**src/rtl/byte_stream_injector.sv**
```systemverilog
// Byte stream injector: waits for code-RAM init, streams a payload (buffer,
// incrementing or LFSR bytes) over a valid/ready port, appends a terminator,
// then waits for compressor completion before pulsing done.
module byte_stream_injector #(
    parameter int unsigned       DATA_W    = 8,
    parameter int unsigned       AW        = 6,
    parameter logic [DATA_W-1:0] EOF_CODE  = DATA_W'(8'h0D),
    parameter int unsigned       PRE_WAIT  = 10,
    parameter int unsigned       POST_WAIT = 20,
    parameter logic [DATA_W-1:0] LFSR_TAPS = DATA_W'(8'hB8)
) (
    input  logic              clk,
    input  logic              rst,
    input  logic              load_we,
    input  logic [AW-1:0]     load_addr,
    input  logic [DATA_W-1:0] load_data,
    input  logic              start,
    input  logic [AW:0]       len,
    input  logic [1:0]        mode,
    input  logic [DATA_W-1:0] seed,
    input  logic              init_done,
    input  logic              lzw_done,
    input  logic              final_done,
    output logic [DATA_W-1:0] tx_data,
    output logic              tx_valid,
    input  logic              tx_ready,
    output logic              busy,
    output logic              done,
    output logic              err,
    output logic [AW:0]       byte_cnt
);

    localparam int unsigned MAX_WAIT  = (PRE_WAIT > POST_WAIT) ? PRE_WAIT : POST_WAIT;
    localparam int unsigned CNT_W     = (MAX_WAIT < 2) ? 1 : $clog2(MAX_WAIT);
    localparam logic [CNT_W-1:0] PRE_LAST  = CNT_W'(PRE_WAIT - 1);
    localparam logic [CNT_W-1:0] POST_LAST = CNT_W'(POST_WAIT - 1);
    localparam logic [AW:0]      MAX_LEN   = (AW+1)'(2 ** AW);
    localparam logic [1:0]       MODE_BUF  = 2'd0;
    localparam logic [1:0]       MODE_LFSR = 2'd2;

    typedef enum logic [2:0] {
        StIdle, StWaitInit, StPre, StSend, StEof, StWaitDone, StPost, StFin
    } state_e;

    state_e              r_state, w_state_d;
    logic [DATA_W-1:0]   r_buf [2**AW];
    logic [AW:0]         r_len;
    logic [1:0]          r_mode;
    logic [DATA_W-1:0]   r_val;
    logic [AW:0]         r_byte_cnt;
    logic [CNT_W-1:0]    r_cnt;
    logic                r_lzw, r_fin, r_err;
    logic                w_start_ok, w_start_bad, w_hs, w_last, w_track;
    logic [DATA_W-1:0]   w_val_next, w_tx_data;
    logic                w_tx_valid;

    assign w_start_ok  = start && (r_state == StIdle) && (len <= MAX_LEN);
    assign w_start_bad = start && (r_state == StIdle) && (len > MAX_LEN);
    assign w_hs        = w_tx_valid && tx_ready;
    assign w_last      = (r_byte_cnt + (AW+1)'(1)) == r_len;
    // Completion flags are only collected once the packet is under way.
    assign w_track     = (r_state == StPre) || (r_state == StSend) || (r_state == StEof) ||
                         (r_state == StWaitDone) || (r_state == StPost);
    // Mode 1 increments; mode 2 is a Galois LFSR shift.
    assign w_val_next  = (r_mode == MODE_LFSR) ?
                         ({1'b0, r_val[DATA_W-1:1]} ^ (r_val[0] ? LFSR_TAPS : '0)) :
                         r_val + DATA_W'(1);

    assign tx_data  = w_tx_data;
    assign tx_valid = w_tx_valid;
    assign busy     = (r_state != StIdle);
    assign done     = (r_state == StFin);
    assign err      = r_err;
    assign byte_cnt = r_byte_cnt;

    // Payload buffer: loadable only while idle, deliberately not reset.
    always_ff @(posedge clk) begin
        if (load_we && (r_state == StIdle)) begin
            r_buf[load_addr] <= load_data;
        end
    end

    // State register.
    always_ff @(posedge clk or negedge rst) begin
        if (!rst) begin
            r_state <= StIdle;
        end else begin
            r_state <= w_state_d;
        end
    end

    // Next-state decode and transmit outputs.
    always_comb begin
        w_state_d  = r_state;
        w_tx_valid = 1'b0;
        w_tx_data  = '0;
        case (r_state)
            StIdle:     if (w_start_ok) w_state_d = StWaitInit;
            StWaitInit: if (init_done) w_state_d = StPre;
            StPre: begin
                if (r_cnt == PRE_LAST) w_state_d = (r_len == '0) ? StEof : StSend;
            end
            StSend: begin
                w_tx_valid = 1'b1;
                w_tx_data  = (r_mode == MODE_BUF) ? r_buf[r_byte_cnt[AW-1:0]] : r_val;
                if (w_hs && w_last) w_state_d = StEof;
            end
            StEof: begin
                w_tx_valid = 1'b1;
                w_tx_data  = EOF_CODE;
                if (w_hs) w_state_d = StWaitDone;
            end
            // A flag rising this cycle counts as set.
            StWaitDone: if ((r_lzw || lzw_done) && (r_fin || final_done)) w_state_d = StPost;
            StPost:     if (r_cnt == POST_LAST) w_state_d = StFin;
            StFin:      w_state_d = StIdle;
            default:    w_state_d = StIdle;
        endcase
    end

    // Datapath: launch latching, wait counters, byte generator, sticky flags.
    always_ff @(posedge clk or negedge rst) begin
        if (!rst) begin
            r_len      <= '0;
            r_mode     <= '0;
            r_val      <= '0;
            r_byte_cnt <= '0;
            r_cnt      <= '0;
            r_lzw      <= 1'b0;
            r_fin      <= 1'b0;
            r_err      <= 1'b0;
        end else begin
            r_err <= w_start_bad;
            case (r_state)
                StIdle: begin
                    if (w_start_ok) begin
                        r_len      <= len;
                        r_mode     <= (mode == 2'd3) ? MODE_BUF : mode;
                        // An all-zero LFSR would lock up.
                        r_val      <= ((mode == MODE_LFSR) && (seed == '0)) ? DATA_W'(1) : seed;
                        r_byte_cnt <= '0;
                        r_cnt      <= '0;
                        r_lzw      <= 1'b0;
                        r_fin      <= 1'b0;
                    end
                end
                StPre:  r_cnt <= (r_cnt == PRE_LAST) ? '0 : r_cnt + CNT_W'(1);
                StSend: begin
                    if (w_hs) begin
                        r_byte_cnt <= r_byte_cnt + (AW+1)'(1);
                        r_val      <= w_val_next;
                    end
                end
                StPost: r_cnt <= r_cnt + CNT_W'(1);
                default: ;
            endcase
            if (w_track) begin
                if (lzw_done) r_lzw <= 1'b1;
                if (final_done) r_fin <= 1'b1;
            end
        end
    end

endmodule

```
**config.mk**
```make
export PLATFORM = asap7
export DESIGN_NAME = byte_stream_injector
export DESIGN_NICKNAME = d
export VERILOG_FILES = /design/src/rtl/byte_stream_injector.sv
export SDC_FILE = /design/constraint.sdc
export NUM_CORES = 1
export LEC_CHECK = 0
export BUFFER_PORTS_ARGS = -buffer_cell BUFx2_ASAP7_75t_R
export CAP_MARGIN = 20
export CORE_ASPECT_RATIO = 0.7
export CORE_MARGIN = 1
export CORE_UTILIZATION = 63
export CORNER = TC
export DETAILED_ROUTE_END_ITERATION = 6
export PLACE_DENSITY = 0.82
export REMOVE_ABC_BUFFERS = 1
export SLEW_MARGIN = 0
export SYNTH_ARGS = -nofsm -noshare
export SYNTH_HDL_FRONTEND = slang
export SYNTH_SLANG_ARGS = --single-unit
```
**constraint.sdc**
```tcl
# times in ps, capacitances in fF
create_clock -name clk -period 375 [get_ports clk]
set_clock_uncertainty 5 [all_clocks]
set_input_delay 18.75 -clock clk [delete_from_list [all_inputs] [get_ports clk]]
set_output_delay 18.75 -clock clk [all_outputs]
set_load 0.5 [all_outputs]
```
**asap7_excerpts/config.mk**
```make
# From asap7/config.mk (excerpt)
# The design's config.mk overrides what is set with ?=.
export DONT_USE_CELLS          = *x1p*_ASAP7* *xp*_ASAP7*
export DONT_USE_CELLS          += SDF* ICG*
export IO_PLACER_H             ?= M4
export IO_PLACER_V             ?= M5
export MIN_ROUTING_LAYER       ?= M2
export MIN_CLK_ROUTING_LAYER   ?= M4
export MAX_ROUTING_LAYER       ?= M7
```
**asap7_excerpts/tech.lef**
```lef
# From asap7/lef/asap7_tech_1x_201209.lef (excerpt)
LAYER M2
  TYPE ROUTING ;
  DIRECTION HORIZONTAL ;
  WIDTH 0.018 ;
  PITCH 0.045 0.036 ;
END M2
LAYER M3
  TYPE ROUTING ;
  DIRECTION VERTICAL ;
  PITCH 0.036 ;
  WIDTH 0.018 ;
END M3
LAYER M4
  TYPE ROUTING ;
  DIRECTION HORIZONTAL ;
  PITCH 0.048 ;
  WIDTH 0.024 ;
END M4
LAYER M5
  TYPE ROUTING ;
  DIRECTION VERTICAL ;
  PITCH 0.048 ;
  WIDTH 0.024 ;
END M5
LAYER M6
  TYPE ROUTING ;
  DIRECTION HORIZONTAL ;
  PITCH 0.064 ;
  WIDTH 0.032 ;
END M6
LAYER M7
  TYPE ROUTING ;
  DIRECTION VERTICAL ;
  PITCH 0.064 ;
  WIDTH 0.032 ;
  TYPE ROUTING ;
  DIRECTION VERTICAL ;
END M7
# From asap7/lef/asap7sc7p5t_28_R_1x_220121a.lef (excerpt)
SITE asap7sc7p5t
  CLASS CORE ;
  SIZE 0.054 BY 0.270 ;
END asap7sc7p5t
```
**asap7_excerpts/setRC.tcl**
```tcl
# From asap7/setRC.tcl (excerpt)
# kohm/um and fF/um, for estimates until the routed wires are extracted.
set_layer_rc -layer M2 -resistance 4.62311E-02 -capacitance 1.84542E-01
set_layer_rc -layer M3 -resistance 3.63251E-02 -capacitance 1.53955E-01
set_layer_rc -layer M4 -resistance 2.03083E-02 -capacitance 1.89434E-01
set_layer_rc -layer M5 -resistance 1.93005E-02 -capacitance 1.71593E-01
set_layer_rc -layer M6 -resistance 1.18619E-02 -capacitance 1.76146E-01
set_layer_rc -layer M7 -resistance 1.25311E-02 -capacitance 1.47030E-01
set_wire_rc -signal -resistance 3.23151E-02 -capacitance 1.73323E-01
set_wire_rc -clock -resistance 5.13971E-02 -capacitance 1.44549E-01
```
**asap7_excerpts/cells.lib**
```liberty
/* An excerpt, not the whole library; the values are those that the flow read. It holds, for a
   selection of cell families, the type with the most total area after synthesis (run 1). It also
   covers part of the worst setup path after layout (run 1). Some of that path's arcs have their
   delay table, with only the index points near the path's slews and loads. Of an arc's conditions,
   only those that set its delay on the path are kept. The other tables are samples, cut to their
   first index points. All files have the units and conditions of the first. Everything else is left
   out. */
/* asap7/lib/NLDM/asap7sc7p5t_AO_RVT_TT_nldm_211120.lib.gz */
library (asap7sc7p5t_AO_RVT_TT_nldm_211120) {
  delay_model : table_lookup;
  capacitive_load_unit (1,ff);
  leakage_power_unit : "1pW";
  time_unit : "1ps";
  voltage_unit : "1V";
  nom_temperature : 25;
  nom_voltage : 0.7;
  operating_conditions (PVT_0P7V_25C) {
    process : 1;
    temperature : 25;
    voltage : 0.7;
  }
  lu_table_template (delay_template_7x7_x1) {
    variable_1 : input_net_transition;
    variable_2 : total_output_net_capacitance;
  }
  power_lut_template (power_template_7x7_x1) {
    variable_1 : input_transition_time;
    variable_2 : total_output_net_capacitance;
  }
  cell (AO21x1_ASAP7_75t_R) {
    area : 0.08748;
    leakage_power () {
      value : 121.333;
    }
    pin (Y) {
      direction : output;
      function : "(A1 * A2) + (B)";
      internal_power () {
        related_pin : "B";
        when : "(!A1 * !A2)";
        rise_power (power_template_7x7_x1) {
          index_1 ("5, 10, 20");
          index_2 ("0.72, 1.44");
          values ( \
            "0.101072, 0.105126", \
            "0.096912, 0.100737", \
            "0.092836, 0.0960597" \
          );
        }
      }
    }
    pin (A1) {
      direction : input;
      capacitance : 0.556025;
    }
    pin (A2) {
      direction : input;
      capacitance : 0.57002;
    }
    pin (B) {
      direction : input;
      capacitance : 0.570737;
    }
  }
  cell (AO221x1_ASAP7_75t_R) {
    area : 0.1458;
    pin (Y) {
      direction : output;
      function : "(A1 * A2) + (B1 * B2) + (C)";
      timing () {
        related_pin : "B1";
        timing_sense : positive_unate;
        timing_type : combinational;
        when : "(A1 * !A2 * B2 * !C)";
        cell_fall (delay_template_7x7_x1) {
          index_1 ("5, 10, 20, 40");
          index_2 ("1.44, 2.88");
          values ( \
            "30.4785, 36.3988", \
            "31.7204, 37.649", \
            "34.3809, 40.309", \
            "40.2273, 46.1038" \
          );
        }
      }
    }
    pin (A1) {
      direction : input;
      capacitance : 0.47191;
    }
    pin (A2) {
      direction : input;
      capacitance : 0.437606;
    }
    pin (B1) {
      direction : input;
      capacitance : 0.517836;
    }
    pin (B2) {
      direction : input;
      capacitance : 0.484954;
    }
    pin (C) {
      direction : input;
      capacitance : 0.481658;
    }
  }
}
/* asap7/lib/NLDM/asap7sc7p5t_INVBUF_RVT_TT_nldm_220122.lib.gz */
library (asap7sc7p5t_INVBUF_RVT_TT_nldm_211120) {
  lu_table_template (delay_template_7x7_x1) {
    variable_1 : input_net_transition;
    variable_2 : total_output_net_capacitance;
  }
  cell (BUFx10_ASAP7_75t_R) {
    area : 0.20412;
    pin (Y) {
      direction : output;
      function : "A";
      timing () {
        related_pin : "A";
        timing_sense : positive_unate;
        timing_type : combinational;
        cell_rise (delay_template_7x7_x1) {
          index_1 ("40, 80");
          index_2 ("5.76, 11.52, 23.04");
          values ( \
            "31.2305, 34.4001, 39.7424", \
            "39.9578, 43.2775, 48.8141" \
          );
        }
      }
    }
    pin (A) {
      direction : input;
      capacitance : 1.20694;
    }
  }
  cell (INVx6_ASAP7_75t_R) {
    area : 0.11664;
    pin (Y) {
      direction : output;
      function : "!A";
      timing () {
        related_pin : "A";
        timing_sense : negative_unate;
        timing_type : combinational;
        cell_fall (delay_template_7x7_x1) {
          index_1 ("20, 40");
          index_2 ("11.52, 23.04");
          values ( \
            "15.1071, 21.6128", \
            "20.0682, 28.299" \
          );
        }
      }
    }
    pin (A) {
      direction : input;
      capacitance : 3.48244;
    }
  }
}
/* asap7/lib/NLDM/asap7sc7p5t_OA_RVT_TT_nldm_211120.lib.gz */
library (asap7sc7p5t_OA_RVT_TT_nldm_211120) {
  lu_table_template (delay_template_7x7_x1) {
    variable_1 : input_net_transition;
    variable_2 : total_output_net_capacitance;
  }
  cell (OA211x2_ASAP7_75t_R) {
    area : 0.11664;
    leakage_power () {
      value : 158.446;
    }
    pin (Y) {
      direction : output;
      function : "(A1 * B * C) + (A2 * B * C)";
      timing () {
        related_pin : "C";
        timing_sense : positive_unate;
        timing_type : combinational;
        when : "(A1 * A2 * B)";
        cell_fall (delay_template_7x7_x1) {
          index_1 ("5, 10, 20");
          index_2 ("1.44, 2.88");
          values ( \
            "37.0058, 41.0607", \
            "38.6479, 42.7264", \
            "42.104, 46.1781" \
          );
        }
      }
    }
    pin (A1) {
      direction : input;
      capacitance : 0.488092;
    }
    pin (A2) {
      direction : input;
      capacitance : 0.516908;
    }
    pin (B) {
      direction : input;
      capacitance : 0.393812;
    }
    pin (C) {
      direction : input;
      capacitance : 0.404454;
    }
  }
}
/* asap7/lib/NLDM/asap7sc7p5t_SEQ_RVT_TT_nldm_220123.lib */
library (asap7sc7p5t_SEQ_RVT_TT_nldm_220123) {
  lu_table_template (delay_template_7x7) {
    variable_1 : input_net_transition;
    variable_2 : total_output_net_capacitance;
  }
  power_lut_template (passive_power_template_7x1) {
    variable_1 : input_transition_time;
  }
  cell (DFFASRHQNx1_ASAP7_75t_R) {
    area : 0.37908;
    pin (QN) {
      direction : output;
      function : "IQN";
      timing () {
        related_pin : "CLK";
        timing_sense : non_unate;
        timing_type : rising_edge;
        cell_rise (delay_template_7x7) {
          index_1 ("20, 40, 80");
          index_2 ("2.88, 5.76, 11.52");
          values ( \
            "70.0939, 84.197, 108.496", \
            "75.668, 89.7751, 114.05", \
            "83.5705, 97.6775, 121.97" \
          );
        }
      }
    }
    pin (CLK) {
      direction : input;
      capacitance : 0.462899;
    }
    pin (D) {
      direction : input;
      capacitance : 0.561679;
    }
    pin (RESETN) {
      direction : input;
      capacitance : 0.73979;
    }
    pin (SETN) {
      direction : input;
      capacitance : 1.07945;
    }
    ff (IQN,IQNN) {
      clear : "!SETN";
      clocked_on : "CLK";
      next_state : "!D";
      preset : "!RESETN";
    }
  }
  cell (DFFHQNx1_ASAP7_75t_R) {
    area : 0.2916;
    leakage_power () {
      value : 229.737;
    }
    pin (QN) {
      direction : output;
      function : "IQN";
    }
    pin (CLK) {
      direction : input;
      capacitance : 0.474736;
      internal_power () {
        when : "(!D * !QN)";
        fall_power (passive_power_template_7x1) {
          index_1 ("5, 10");
          values ( \
            "0.573837, 0.570405" \
          );
        }
      }
    }
    pin (D) {
      direction : input;
      capacitance : 0.558822;
    }
    ff (IQN,IQNN) {
      clocked_on : "CLK";
      next_state : "!D";
    }
  }
}
/* asap7/lib/NLDM/asap7sc7p5t_SIMPLE_RVT_TT_nldm_211120.lib.gz */
library (asap7sc7p5t_SIMPLE_RVT_TT_nldm_211120) {
  lu_table_template (delay_template_7x7_x1) {
    variable_1 : input_net_transition;
    variable_2 : total_output_net_capacitance;
  }
  cell (AND4x1_ASAP7_75t_R) {
    area : 0.10206;
    pin (Y) {
      direction : output;
      function : "(A * B * C * D)";
      timing () {
        related_pin : "D";
        timing_sense : positive_unate;
        timing_type : combinational;
        cell_fall (delay_template_7x7_x1) {
          index_1 ("5, 10");
          index_2 ("0.72, 1.44, 2.88");
          values ( \
            "15.9667, 18.724, 23.6997", \
            "17.7459, 20.509, 25.4792" \
          );
        }
      }
    }
    pin (A) {
      direction : input;
      capacitance : 0.59462;
    }
    pin (B) {
      direction : input;
      capacitance : 0.552521;
    }
    pin (C) {
      direction : input;
      capacitance : 0.549304;
    }
    pin (D) {
      direction : input;
      capacitance : 0.567779;
    }
  }
  cell (NAND2x1_ASAP7_75t_R) {
    area : 0.08748;
    leakage_power () {
      value : 91.2355;
    }
    pin (Y) {
      direction : output;
      function : "(!A) + (!B)";
    }
    pin (A) {
      direction : input;
      capacitance : 0.990183;
    }
    pin (B) {
      direction : input;
      capacitance : 0.990331;
    }
  }
  cell (NOR2x1_ASAP7_75t_R) {
    area : 0.08748;
    leakage_power () {
      value : 82.0628;
    }
    pin (Y) {
      direction : output;
      function : "(!A * !B)";
    }
    pin (A) {
      direction : input;
      capacitance : 1.00136;
    }
    pin (B) {
      direction : input;
      capacitance : 1.01718;
    }
  }
  cell (OR3x1_ASAP7_75t_R) {
    area : 0.08748;
    pin (Y) {
      direction : output;
      function : "(A) + (B) + (C)";
      timing () {
        related_pin : "B";
        timing_sense : positive_unate;
        timing_type : combinational;
        cell_fall (delay_template_7x7_x1) {
          index_1 ("10, 20");
          index_2 ("0.72, 1.44, 2.88");
          values ( \
            "28.5706, 32.1562, 38.094", \
            "30.9661, 34.5532, 40.4876" \
          );
        }
      }
    }
    pin (A) {
      direction : input;
      capacitance : 0.591509;
    }
    pin (B) {
      direction : input;
      capacitance : 0.553062;
    }
    pin (C) {
      direction : input;
      capacitance : 0.553348;
    }
  }
}
```
# The excerpt's cells in the synthesized netlist (run 1)
# cell count total_area_um2
set synth_cells_by_type {}
lappend synth_cells_by_type {DFFHQNx1 512 149.299}
lappend synth_cells_by_type {AO21x1 611 53.450}
lappend synth_cells_by_type {NOR2x1 500 43.740}
lappend synth_cells_by_type {OA211x2 206 24.028}
lappend synth_cells_by_type {NAND2x1 226 19.770}
lappend synth_cells_by_type {DFFASRHQNx1 35 13.268}
lappend synth_cells_by_type {OR3x1 103 9.010}
lappend synth_cells_by_type {AO221x1 7 1.021}
lappend synth_cells_by_type {AND4x1 7 0.714}
lappend synth_cells_by_type {{other types (32)} 852 68.803}
lappend synth_cells_by_type {{all cells} 3059 383.104}

# Cell delays on the worst setup path of the routed design (run 1)
# Loads are pin plus wire capacitance. Wire resistance can move a delay away from a plain table lookup.
dict set report layout_path_start {
  path_type {register -> output}
  launch_clock_arrival_ps 101.6
}
# cell pins edge_in_out wire_delay_in_ps input_transition_ps fanout output_load_fF arc_delay_ps
set layout_arcs {}
lappend layout_arcs {DFFASRHQNx1 {CLK -> QN} {rise -> rise} 0.0 20.2 3 2.97 70.5}
lappend layout_arcs {BUFx10 {A -> Y} {rise -> rise} 0.3 40.5 9 22.39 37.4}
lappend layout_arcs {INVx6 {A -> Y} {rise -> fall} 3.7 31.8 13 12.80 18.1}
lappend layout_arcs {BUFx6f {A -> Y} {fall -> fall} 2.2 24.4 14 11.00 26.0}
lappend layout_arcs {BUFx3 {A -> Y} {fall -> fall} 4.3 23.8 4 2.05 24.1}
lappend layout_arcs {OA211x2 {C -> Y} {fall -> fall} 0.1 9.7 1 0.87 36.9}
lappend layout_arcs {OR3x1 {B -> Y} {fall -> fall} 0.1 13.4 1 0.63 28.9}
lappend layout_arcs {AO21x1 {A2 -> Y} {fall -> fall} 0.0 11.7 1 0.69 20.7}
lappend layout_arcs {AND4x1 {D -> Y} {fall -> fall} 0.1 9.6 1 1.39 20.1}
lappend layout_arcs {OR4x1 {A -> Y} {fall -> fall} 0.2 13.5 1 0.73 33.4}
lappend layout_arcs {AO221x1 {B1 -> Y} {fall -> fall} 0.1 14.2 1 2.02 35.1}
lappend layout_arcs {BUFx2 {A -> Y} {fall -> fall} 0.4 21.5 1 0.73 22.8}
dict set report layout_capture {
  arrival_time_ps 487.3
  required_time_ps 351.2
  setup_slack_ps -136.0
}

==> results of run 1 <==
## worst max path at each step
stage | startpoint | endpoint | slack (ps) | cells after the start
floorplan | byte_cnt[0] | tx_data[3] | -1836 | 7
global placement | byte_cnt[0] | tx_data[6] | -28 | 10
detailed placement | byte_cnt[0] | tx_data[6] | -27 | 10
CTS | byte_cnt[0] | tx_data[6] | -133 | 10
global route | byte_cnt[0] | tx_data[6] | -149 | 10
finish | byte_cnt[0] | tx_data[2] | -136 | 11
## cell families after synthesis
| group | synth area share |
|---|---|
| XOR/XNOR | 0.00883 |
| AND/OR/NAND/NOR | 0.247 |
| other | 0.000114 |
| buffers and inverters | 0.0781 |
| AO/OA/AOI/OAI | 0.242 |
| flip-flops | 0.424 |
## routing by layer
| layer | up-vias | wire length [um] | global-route usage |
|---|---|---|---|
| M1 | 10341 | - | - |
| M2 | 14951 | 3200 | 0.370 |
| M3 | 2430 | 4080 | 0.284 |
| M4 | 224 | 1580 | 0.0525 |
| M5 | 15 | 217 | 0.0246 |
| M6 | 2 | 14 | 0 |
| M7 | - | 0 | 0 |
## per-stage QoR
| stage | setup TNS (ps) | hold slack (ps) | cell area, sq um |
|---|---|---|---|
| floorplan | -27360 | -7.41 | 364 |
| global placement | -168 | 35.2 | 388 |
| detailed placement | -196 | 35.7 | 388 |
| CTS | -1068 | 0.103 | 409 |
| global route | -1253 | 1.18 | 409 |
| finish | -1161 | 1.74 | 409 |
## where the power goes
group	internal [uW]	switching, uW	leakage (uW)
combinational	582	608	0.261
sequential	1720	18.5	0.115
clock	649	599	0.0184
## layout make-up
class,instances,area share
Inverter,221,0.0239
Tap cell,191,0.0136
Clock buffer,44,0.0281
Timing Repair Buffer,291,0.0665
Clock inverter,6,0.00125
Multi-Input combinational cell,2034,0.466
Sequential cell,547,0.397
Tie cell,35,0.00374
## layout by cell type, fill, tap and decap left out, types with 46 or more instances in the layout
cell,instances
NOR2x1,500
AND3x1,61
BUFx3,87
BUFx2,160
OA211x2,206
DFFHQNx1,512
OA21x2,46
NAND2x1,226
AO21x1,610
AND2x2,137
INVx1,217
OR3x1,103
## synthesized netlist by cell type (6+ instances only)
| cell | count |
|---|---|
| NOR2x1 | 500 |
| OR4x1 | 14 |
| AND4x1 | 7 |
| OR3x1 | 103 |
| AO33x2 | 8 |
| OA211x2 | 206 |
| AO221x1 | 7 |
| OAI21x1 | 10 |
| AND2x2 | 137 |
| OR2x2 | 19 |
| NAND2x1 | 226 |
| AO32x1 | 6 |
| AOI21x1 | 9 |
| DFFHQNx1 | 512 |
| OA21x2 | 46 |
| XNOR2x2 | 13 |
| XOR2x2 | 7 |
| BUFx2 | 213 |
| BUFx3 | 30 |
| INVx1 | 218 |
| AO22x1 | 23 |
| DFFASRHQNx1 | 35 |
| BUFx6f | 8 |
| AO21x1 | 611 |
| AND3x1 | 61 |
## critical path, stage by stage (launching register included)
cell and delay, ps:
DFFASRHQNx1 70, BUFx10 37, INVx6 18, BUFx6f 26, BUFx3 24, OA211x2 37, OR3x1 29, AO21x1 21
AND4x1 20, OR4x1 33, AO221x1 35, BUFx2 23
## timing repair
action	in CTS	in global routing
gates cloned	2	2
endpoints found under the hold margin	206	0
endpoints found under the setup margin	11	11
resized for setup	23	8
hold buffers	102	0
pin swaps	6	4
setup buffers	2	0
## flip-flops by register name (all words and copies together), names as in the netlist
| name | count |
|---|---|
| r_fin | 1 |
| byte_cnt | 7 |
| r_val | 8 |
| r_cnt | 5 |
| r_len | 7 |
| r_buf | 512 |
| err | 1 |
| r_lzw | 1 |
| r_state | 3 |
| r_mode | 2 |
==> impl_metrics.ini, run 1 <==
[yosys]
synth-async-reset-ratio = 0.0640
yosysWarnings = 1
ys.flop_type = DFFHQNx1
synthCells = 3059
netlist_area_sq_um = 383
synth-seq-area-share = 0.424
postSynthAreaPerCell_sq_um = 0.125
ys_seq_elements = 547
synth_area_leader_cell = DFFHQNx1
synth_area_leaders = DFFHQNx1 39%, AO21x1 14%, NOR2x1 11%
yosysTopAreaCellShare = 0.390
netlist-cell-type-count = 41

[outcome]
violations = negative setup slack
status = finished, violations left

[final_layout]
multiInputGateArea_sq_um = 191
diodes = 0
drive_above_1_share = 0.249
fin_util = 0.678
seq_area_sq_um = 163
area_delta_synth_final_pct = 6.84
fill_cells = 2835
num-nets-final = 3196
final_cells = 3369

[worst_hold_path]
holdPathStages = 3
hp-class = in -> reg
whs_endpoint = r_buf[11][1]
hp-start = load_data[1]

[placed_design]
gp_congestion = 0.620
place.detailed.hpwl_um = 6000
dp_slack_ps = -27.5
port_buffers = 57
dp_cells = 3211

[power]
powerDensity_mw_per_mm2 = 10200
power_uw = 4170
ir_drop_uv = 5070
leakage_uw = 0.394

[floorplan]
rows = 76
dieWidth_um = 31.5
die_area_sq_um = 712
start_util = 0.634
io_pins = 58
core_area_sq_um = 604
die_y_um = 22.6

[critical_path]
path_class = reg -> out
timing.rr.start = byte_cnt[0]
reg2reg_to = r_state[2]
crit_fanout = 14
reg2reg_slack_ps = -39
cp.required_ps = 351
reg2regPathDepth = 9
worstPathArrival_ps = 487
cp-start-kind = flop
crit_path_end_kind = output pin

[detailed_routing]
ant_nets = 0
drt_iter0_markers = 819
route.detailed.drc = 0
firstDrtPassIters = 4
drt-total-wl_um = 9090
wire_per_inst_um = 2.70
via_count = 27963
via_per_inst = 8.30

[clock_tree]
ctsHtreeMaxLevel = 1
clock_sinks = 547
cts_tree = built
cts.clk_slew.worst_paths_ps = 20
cts-buffers-inserted = 27
clk_latency_ps = 102
cts-root-buf = BUFx8
ctsLongestPathBuffers = 3

[timing]
hold_violations = 0
setup_slack_ps = -136
maxSlewViolCount = 0
post-route-min-period_ps = 511
clock.fmax_mhz = 1960
rsz0062_at_grt = true
finalCritPeriodShare = 1.36
worstMarginPinSlew_ps = 202
final-setup-viol-count = 11
slew_headroom = 0.370

[global_routing]
overflow = 0
grt_max_degree = 55
grt_pass1_vias = 24560
grt_pass1_wl_um = 13600
grtUsageTotal = 0.149

[flow_run]
cap_violations = 0
(Power assumes the default switching activity.)
==> run 2, diff against run 1 <==
--- a/config.mk
+++ b/config.mk
@@ -9,10 +9,10 @@
 export CAP_MARGIN = 20
 export CORE_ASPECT_RATIO = 0.7
 export CORE_MARGIN = 1
-export CORE_UTILIZATION = 63
+export CORE_UTILIZATION = 55
 export CORNER = TC
 export DETAILED_ROUTE_END_ITERATION = 6
-export PLACE_DENSITY = 0.82
+export PLACE_DENSITY = 0.74
 export REMOVE_ABC_BUFFERS = 1
 export SLEW_MARGIN = 0
 export SYNTH_ARGS = -nofsm -noshare
==> constraint.sdc (replaced) <==
# times in ps, capacitances in fF
create_clock -name clk -period 590 [get_ports clk]
set_clock_uncertainty 5 [all_clocks]
set_input_delay 29.5 -clock clk [delete_from_list [all_inputs] [get_ports clk]]
set_output_delay 29.5 -clock clk [all_outputs]
set_load 0.5 [all_outputs]
==> run 2 against run 1 <==
The flow now finishes without violations. Sequential share of layout area is 0.63 points higher. Register-to-register slack better by 160 ps. Core utilization is 9.3 points lower. Worst hold slack better by 0.60 ps. Clock-buffer cell count increased by 1. Via count decreased by 1.4%. Die area up 13%. Cell area shrank 1.5%. Critical path type unchanged. Largest power group unchanged.
==> impl_metrics.ini, run 2 (synthesized netlist as in run 1, its figures left out) <==
[outcome]
status = finished clean

[placed_design]
dp_cells = 3122
post_dp_cell_area_sq_um = 378
port_buffers = 57
gp_congestion = 0.626
place.detailed.hpwl_um = 5710

[timing]
hold_violations = 0
finalCritPeriodShare = 0.996
maxSlewViolCount = 0
slew_headroom = 0.357
final-setup-viol-count = 0
worstMarginPinSlew_ps = 206
clock.fmax_mhz = 1700
post-route-min-period_ps = 588

[clock_tree]
cts-root-buf = BUFx8
cts.clk_slew.worst_paths_ps = 20
clock_sinks = 547
cts_tree = built
clk_latency_ps = 104
cts-buffers-inserted = 28
ctsLongestPathBuffers = 3
ctsHtreeMaxLevel = 1

[final_layout]
final_cells = 3282
layout_common_cells = 611 x AO21x1, 512 x DFFHQNx1, 500 x NOR2x1
largest-register = r_buf
drive_above_1_share = 0.224
reg_top3 = r_buf (512), r_val (8)
num-nets-final = 3096
seq_area_sq_um = 163
multiInputGateArea_sq_um = 191
area_delta_synth_final_pct = 5.19
final_area_sq_um = 403
largest_register_ffs = 512
fin_util = 0.585
fill_cells = 3363
diodes = 0
final_common_cell = AO21x1

[flow_run]
cap_violations = 0

[floorplan]
start_util = 0.556
die_y_um = 24.1
core_area_sq_um = 689
io_pins = 58
die_area_sq_um = 808
rows = 81
dieWidth_um = 33.5

[global_routing]
overflow = 0
grt_max_degree = 234
grtUsageTotal = 0.128
grt_pass1_wl_um = 13200
grt_pass1_vias = 23571

[power]
power.share.clock = 0.318
ir_drop_uv = 4180
p_int_uw = 1880
power.switching_uw = 780
leakage_uw = 0.383
swShare = 0.293
p_seq_frac = 0.416
powerDensity_mw_per_mm2 = 6610
p_comb_frac = 0.265

[critical_path]
cp.required_ps = 556
crit_fanout = 67
crit_path_end_kind = output pin
worstPathArrival_ps = 553
cp-start-kind = flop
path_class = reg -> out

[detailed_routing]
drt_iter0_markers = 742
via_per_inst = 8.40
via_count = 27566
ant_nets = 0
wire_per_inst_um = 2.79
drt-total-wl_um = 9160
firstDrtPassIters = 4
route.detailed.drc = 0

[worst_hold_path]
hp-class = in -> reg
-- run 2: through the flow --
| step | hold WS (ps) | total power, uW | TNS, ps | setup slack, ps |
|---|---|---|---|---|
| after floorplan | 3.34 | 1640 | -23166 | -1632 |
| after CTS | 0.634 | 2620 | 0 | 4.31 |
| after global routing | 0.514 | 2710 | -2.55 | -2.18 |
| after detailed placement | 47.9 | 1790 | 0 | 89.3 |
| after global placement | 45.9 | 1790 | 0 | 96.6 |
| final | 2.34 | 2660 | 0 | 2.47 |
-- run 2: what timing repair did --
action | 4_1_cts | 5_1_grt
resized for setup | 1 | 7
setup endpoints to repair | 4 | 8
hold endpoints to repair | 141 | 1
setup buffers | 3 | 6
hold buffers | 84 | 1
pin swaps | 0 | 10
cloned | 0 | 12
-- run 2: metal layers --
metal	vias to the layer above	share of wire	global-route usage	wire length, um
M7	-	0	0	0
M6	0	0.0021	0.00175	19
M5	13	0.022	0.0180	197
M4	202	0.16	0.0425	1460
M3	2250	0.43	0.231	3930
M2	14958	0.39	0.339	3550
M1	10143	-	-	-
-- run 2: power by group through the flow --
stage / combinational (uW) / clock (uW) / sequential, uW
after floorplan: 421 / 0 / 1220
after global placement: 636 / 0 / 1150
after detailed placement: 638 / 0 / 1150
after CTS: 656 / 848 / 1110
after global routing: 726 / 878 / 1110
final: 707 / 847 / 1110
-- run 2: worst max-delay path, stage by stage, from the launching register on --
cell and delay, ps:
DFFASRHQNx1 80, BUFx3 36, BUFx24 30, OA211x2 68, OR3x1 32, AO33x2 42
OR2x2 24, AO21x1 27, OA211x2 37, BUFx2 22
-- run 2: final timing paths --
check	from	end	slack (ps)	cells after the start
max	byte_cnt[0]	tx_data[6]	2	9
min	load_data[3]	r_buf[38][3]	2	2
max reg2reg	r_state[1]	r_val[7]	117	6
min reg2reg	r_buf[62][0]	r_buf[62][0]	60	2
max in group asynchronous	rst	r_val[3]	519	5
min in group asynchronous	rst	r_val[7]	15	5
-- run 2: cell type report --
class	count	area share
Timing Repair Buffer	190	0.0475
Multi-Input combinational cell	2034	0.473
Tie cell	35	0.00380
Clock inverter	7	0.00185
Sequential cell	547	0.403
Tap cell	203	0.0147
Inverter	221	0.0242
Clock buffer	45	0.0315
==> run 3, diff against run 2 <==
--- a/config.mk
+++ b/config.mk
@@ -7,7 +7,7 @@
 export LEC_CHECK = 0
 export BUFFER_PORTS_ARGS = -buffer_cell BUFx2_ASAP7_75t_R
 export CAP_MARGIN = 20
-export CORE_ASPECT_RATIO = 0.7
+export CORE_ASPECT_RATIO = 1.2
 export CORE_MARGIN = 1
 export CORE_UTILIZATION = 55
 export CORNER = TC
==> constraint.sdc (replaced) <==
# times in ps, capacitances in fF
create_clock -name clk -period 590 [get_ports clk]
set_clock_uncertainty 5 [all_clocks]
set_input_delay 29.5 -clock clk [delete_from_list [all_inputs] [get_ports clk]]
set_output_delay 29.5 -clock clk [all_outputs]
set_load 2 [all_outputs]
==> run 3 against run 2 <==
The run now ends with negative setup slack unresolved. Maximum frequency down 5.3%. Cell area down 1.0%. Die area down 0.16%. Power decreased by 2.0%. Register-to-register slack got worse by 10 ps. Core utilization is 0.52 points lower. Combinational power down 1%. Largest power group unchanged.
==> impl_metrics.ini, run 3 (synthesized netlist as in run 1, its figures left out) <==
[floorplan]
start_util = 0.557
dieWidth_um = 26.1
core_area_sq_um = 688
die_area_sq_um = 807
io_pins = 58
rows = 106
die_y_um = 30.9

[critical_path]
critPathSlowestCell = OA211x2
cpMostUsedCell = OA211x2
worstPathArrival_ps = 586
slowest_delay_ps = 95
crit_fanout = 122
path_class = reg -> out
crit_path_end_kind = output pin
critPathTopFamily = compound AO/OA/AOI/OAI gates
path_buf_inv = 3
cp-start-kind = flop
cp.required_ps = 556
cp_cell_sequence = BUFx3 -> BUFx24 -> OA211x2 -> OR3x1 -> AO33x2 -> OR2x2 -> AO21x1 -> OA211x2 -> BUFx2

[detailed_routing]
via_per_inst = 8.17
wire_per_inst_um = 2.68
route.detailed.drc = 0
drt-total-wl_um = 8780
via_count = 26741
ant_nets = 0
firstDrtPassIters = 4
drt_iter0_markers = 662

[timing]
post-route-min-period_ps = 620
hold_violations = 0
finalCritPeriodShare = 1.05
setup_slack_ps = -30.5
clock.fmax_mhz = 1610
slew_headroom = 0.0892
worstMarginPinSlew_ps = 291
final-setup-viol-count = 2
setup_tns_ps = -37.1
maxSlewViolCount = 0

[final_layout]
largest_register_ffs = 512
final_area_sq_um = 399
drive_above_1_share = 0.220
layout_common_cells = 611 x AO21x1, 512 x DFFHQNx1, 500 x NOR2x1
largest-register = r_buf
reg_top3 = r_buf (512), r_val (8)
final_common_cell = AO21x1
num-nets-final = 3081
diodes = 0
area_delta_synth_final_pct = 4.14

[power]
ir_drop_uv = 3270
powerDensity_mw_per_mm2 = 6550
leakage_uw = 0.377

[placed_design]
place.detailed.hpwl_um = 5380
post_dp_cell_area_sq_um = 378
port_buffers = 57
gp_congestion = 0.601

[flow_run]
cap_violations = 0

[global_routing]
grt_pass1_wl_um = 13000
grt_pass1_vias = 23317
grt_max_degree = 169
grtUsageTotal = 0.125
overflow = 0

[clock_tree]
ctsHtreeMaxLevel = 1
cts-root-buf = BUFx8
clk_latency_ps = 103
cts-buffers-inserted = 28
ctsLongestPathBuffers = 3
cts.clk_slew.worst_paths_ps = 18
clock_sinks = 547
cts_tree = built

[outcome]
status = finished, violations left
violations = negative setup slack

[worst_hold_path]
hp-class = in -> reg
-- run 3: cell types whose count changed in the layout (fill, tap and decap cells not counted) --
cell / change
BUFx16f: -5
BUFx2: -5
BUFx12f: -1
INVx5: +3
AND2x2: -2
BUFx24: -4
BUFx8: +1
AND2x4: +2
BUFx6f: -4
CKINVDCx5p33: -1
-- run 3: final cells by class --
class	count	area, sq um
clock buffers	42	11.5
flip-flops and latches	547	163
clock inverters	9	0.758
well taps	212	6.18
tie cells	35	1.53
repair buffers	175	16.0
inverters	221	9.74
fillers	3386	289
multi-input cells	2034	191
-- run 3: what timing repair did --
item	4_1_cts	5_1_grt
endpoints found under the hold margin	105	0
pin swaps	0	7
hold buffers	81	0
gates cloned	0	5
gates resized for setup	1	9
setup endpoints to repair	1	8
setup buffers	0	6
-- run 3: routing by layer --
layer  track usage  up-vias  wire length, um
M1               -    10112                -
M3           0.276     1689             4620
M7         0.00116        -                7
M2           0.289    14797             3100
M6               0        2                4
M4          0.0171      137              867
M5          0.0201        4              185
-- run 3: through the flow --
stage,hold slack (ps),cells,total power (uW),setup slack [ps],utilization
2_1_floorplan,3.34,2837,1640,-1646,-
5_1_grt,1.79,3275,2660,-24.9,0.580
4_1_cts,1.13,3263,2570,1.46,0.576
3_5_place_dp,46.2,3131,1790,98.4,0.549
6_report,2.78,3275,2610,-30.5,0.580
3_3_place_gp,46.3,3131,1790,103,0.549
-- run 3: worst reg2reg max path, delay by kind of cell, from the launching register on --
kind / cells / stage delay (ps)
buffers and inverters: 2 / 63
xor gates and xnor gates: 2 / 58
and+or+nand+nor: 3 / 204
DFF: 1 / 71
AOI/OAI and AO/OA: 2 / 67
-- run 3: worst paths after layout --
kind | cells after the start | end | slack [ps] | startpoint
min | 3 | r_buf[4][4] | 3 | load_data[4]
max in group asynchronous | 5 | r_cnt[2] | 520 | rst
min reg2reg | 2 | r_buf[6][7] | 60 | r_buf[6][7]
max reg2reg | 9 | r_state[2] | 107 | byte_cnt[0]
min in group asynchronous | 5 | r_len[6] | 16 | rst
max | 9 | tx_data[6] | -30 | byte_cnt[0]
-- run 3: power by group --
group | switching (uW) | total (uW) | leakage, uW | internal, uW
Combinational | 373 | 699 | 0.244 | 326
Sequential | 18.2 | 1110 | 0.115 | 1090
Clock | 386 | 803 | 0.0188 | 418
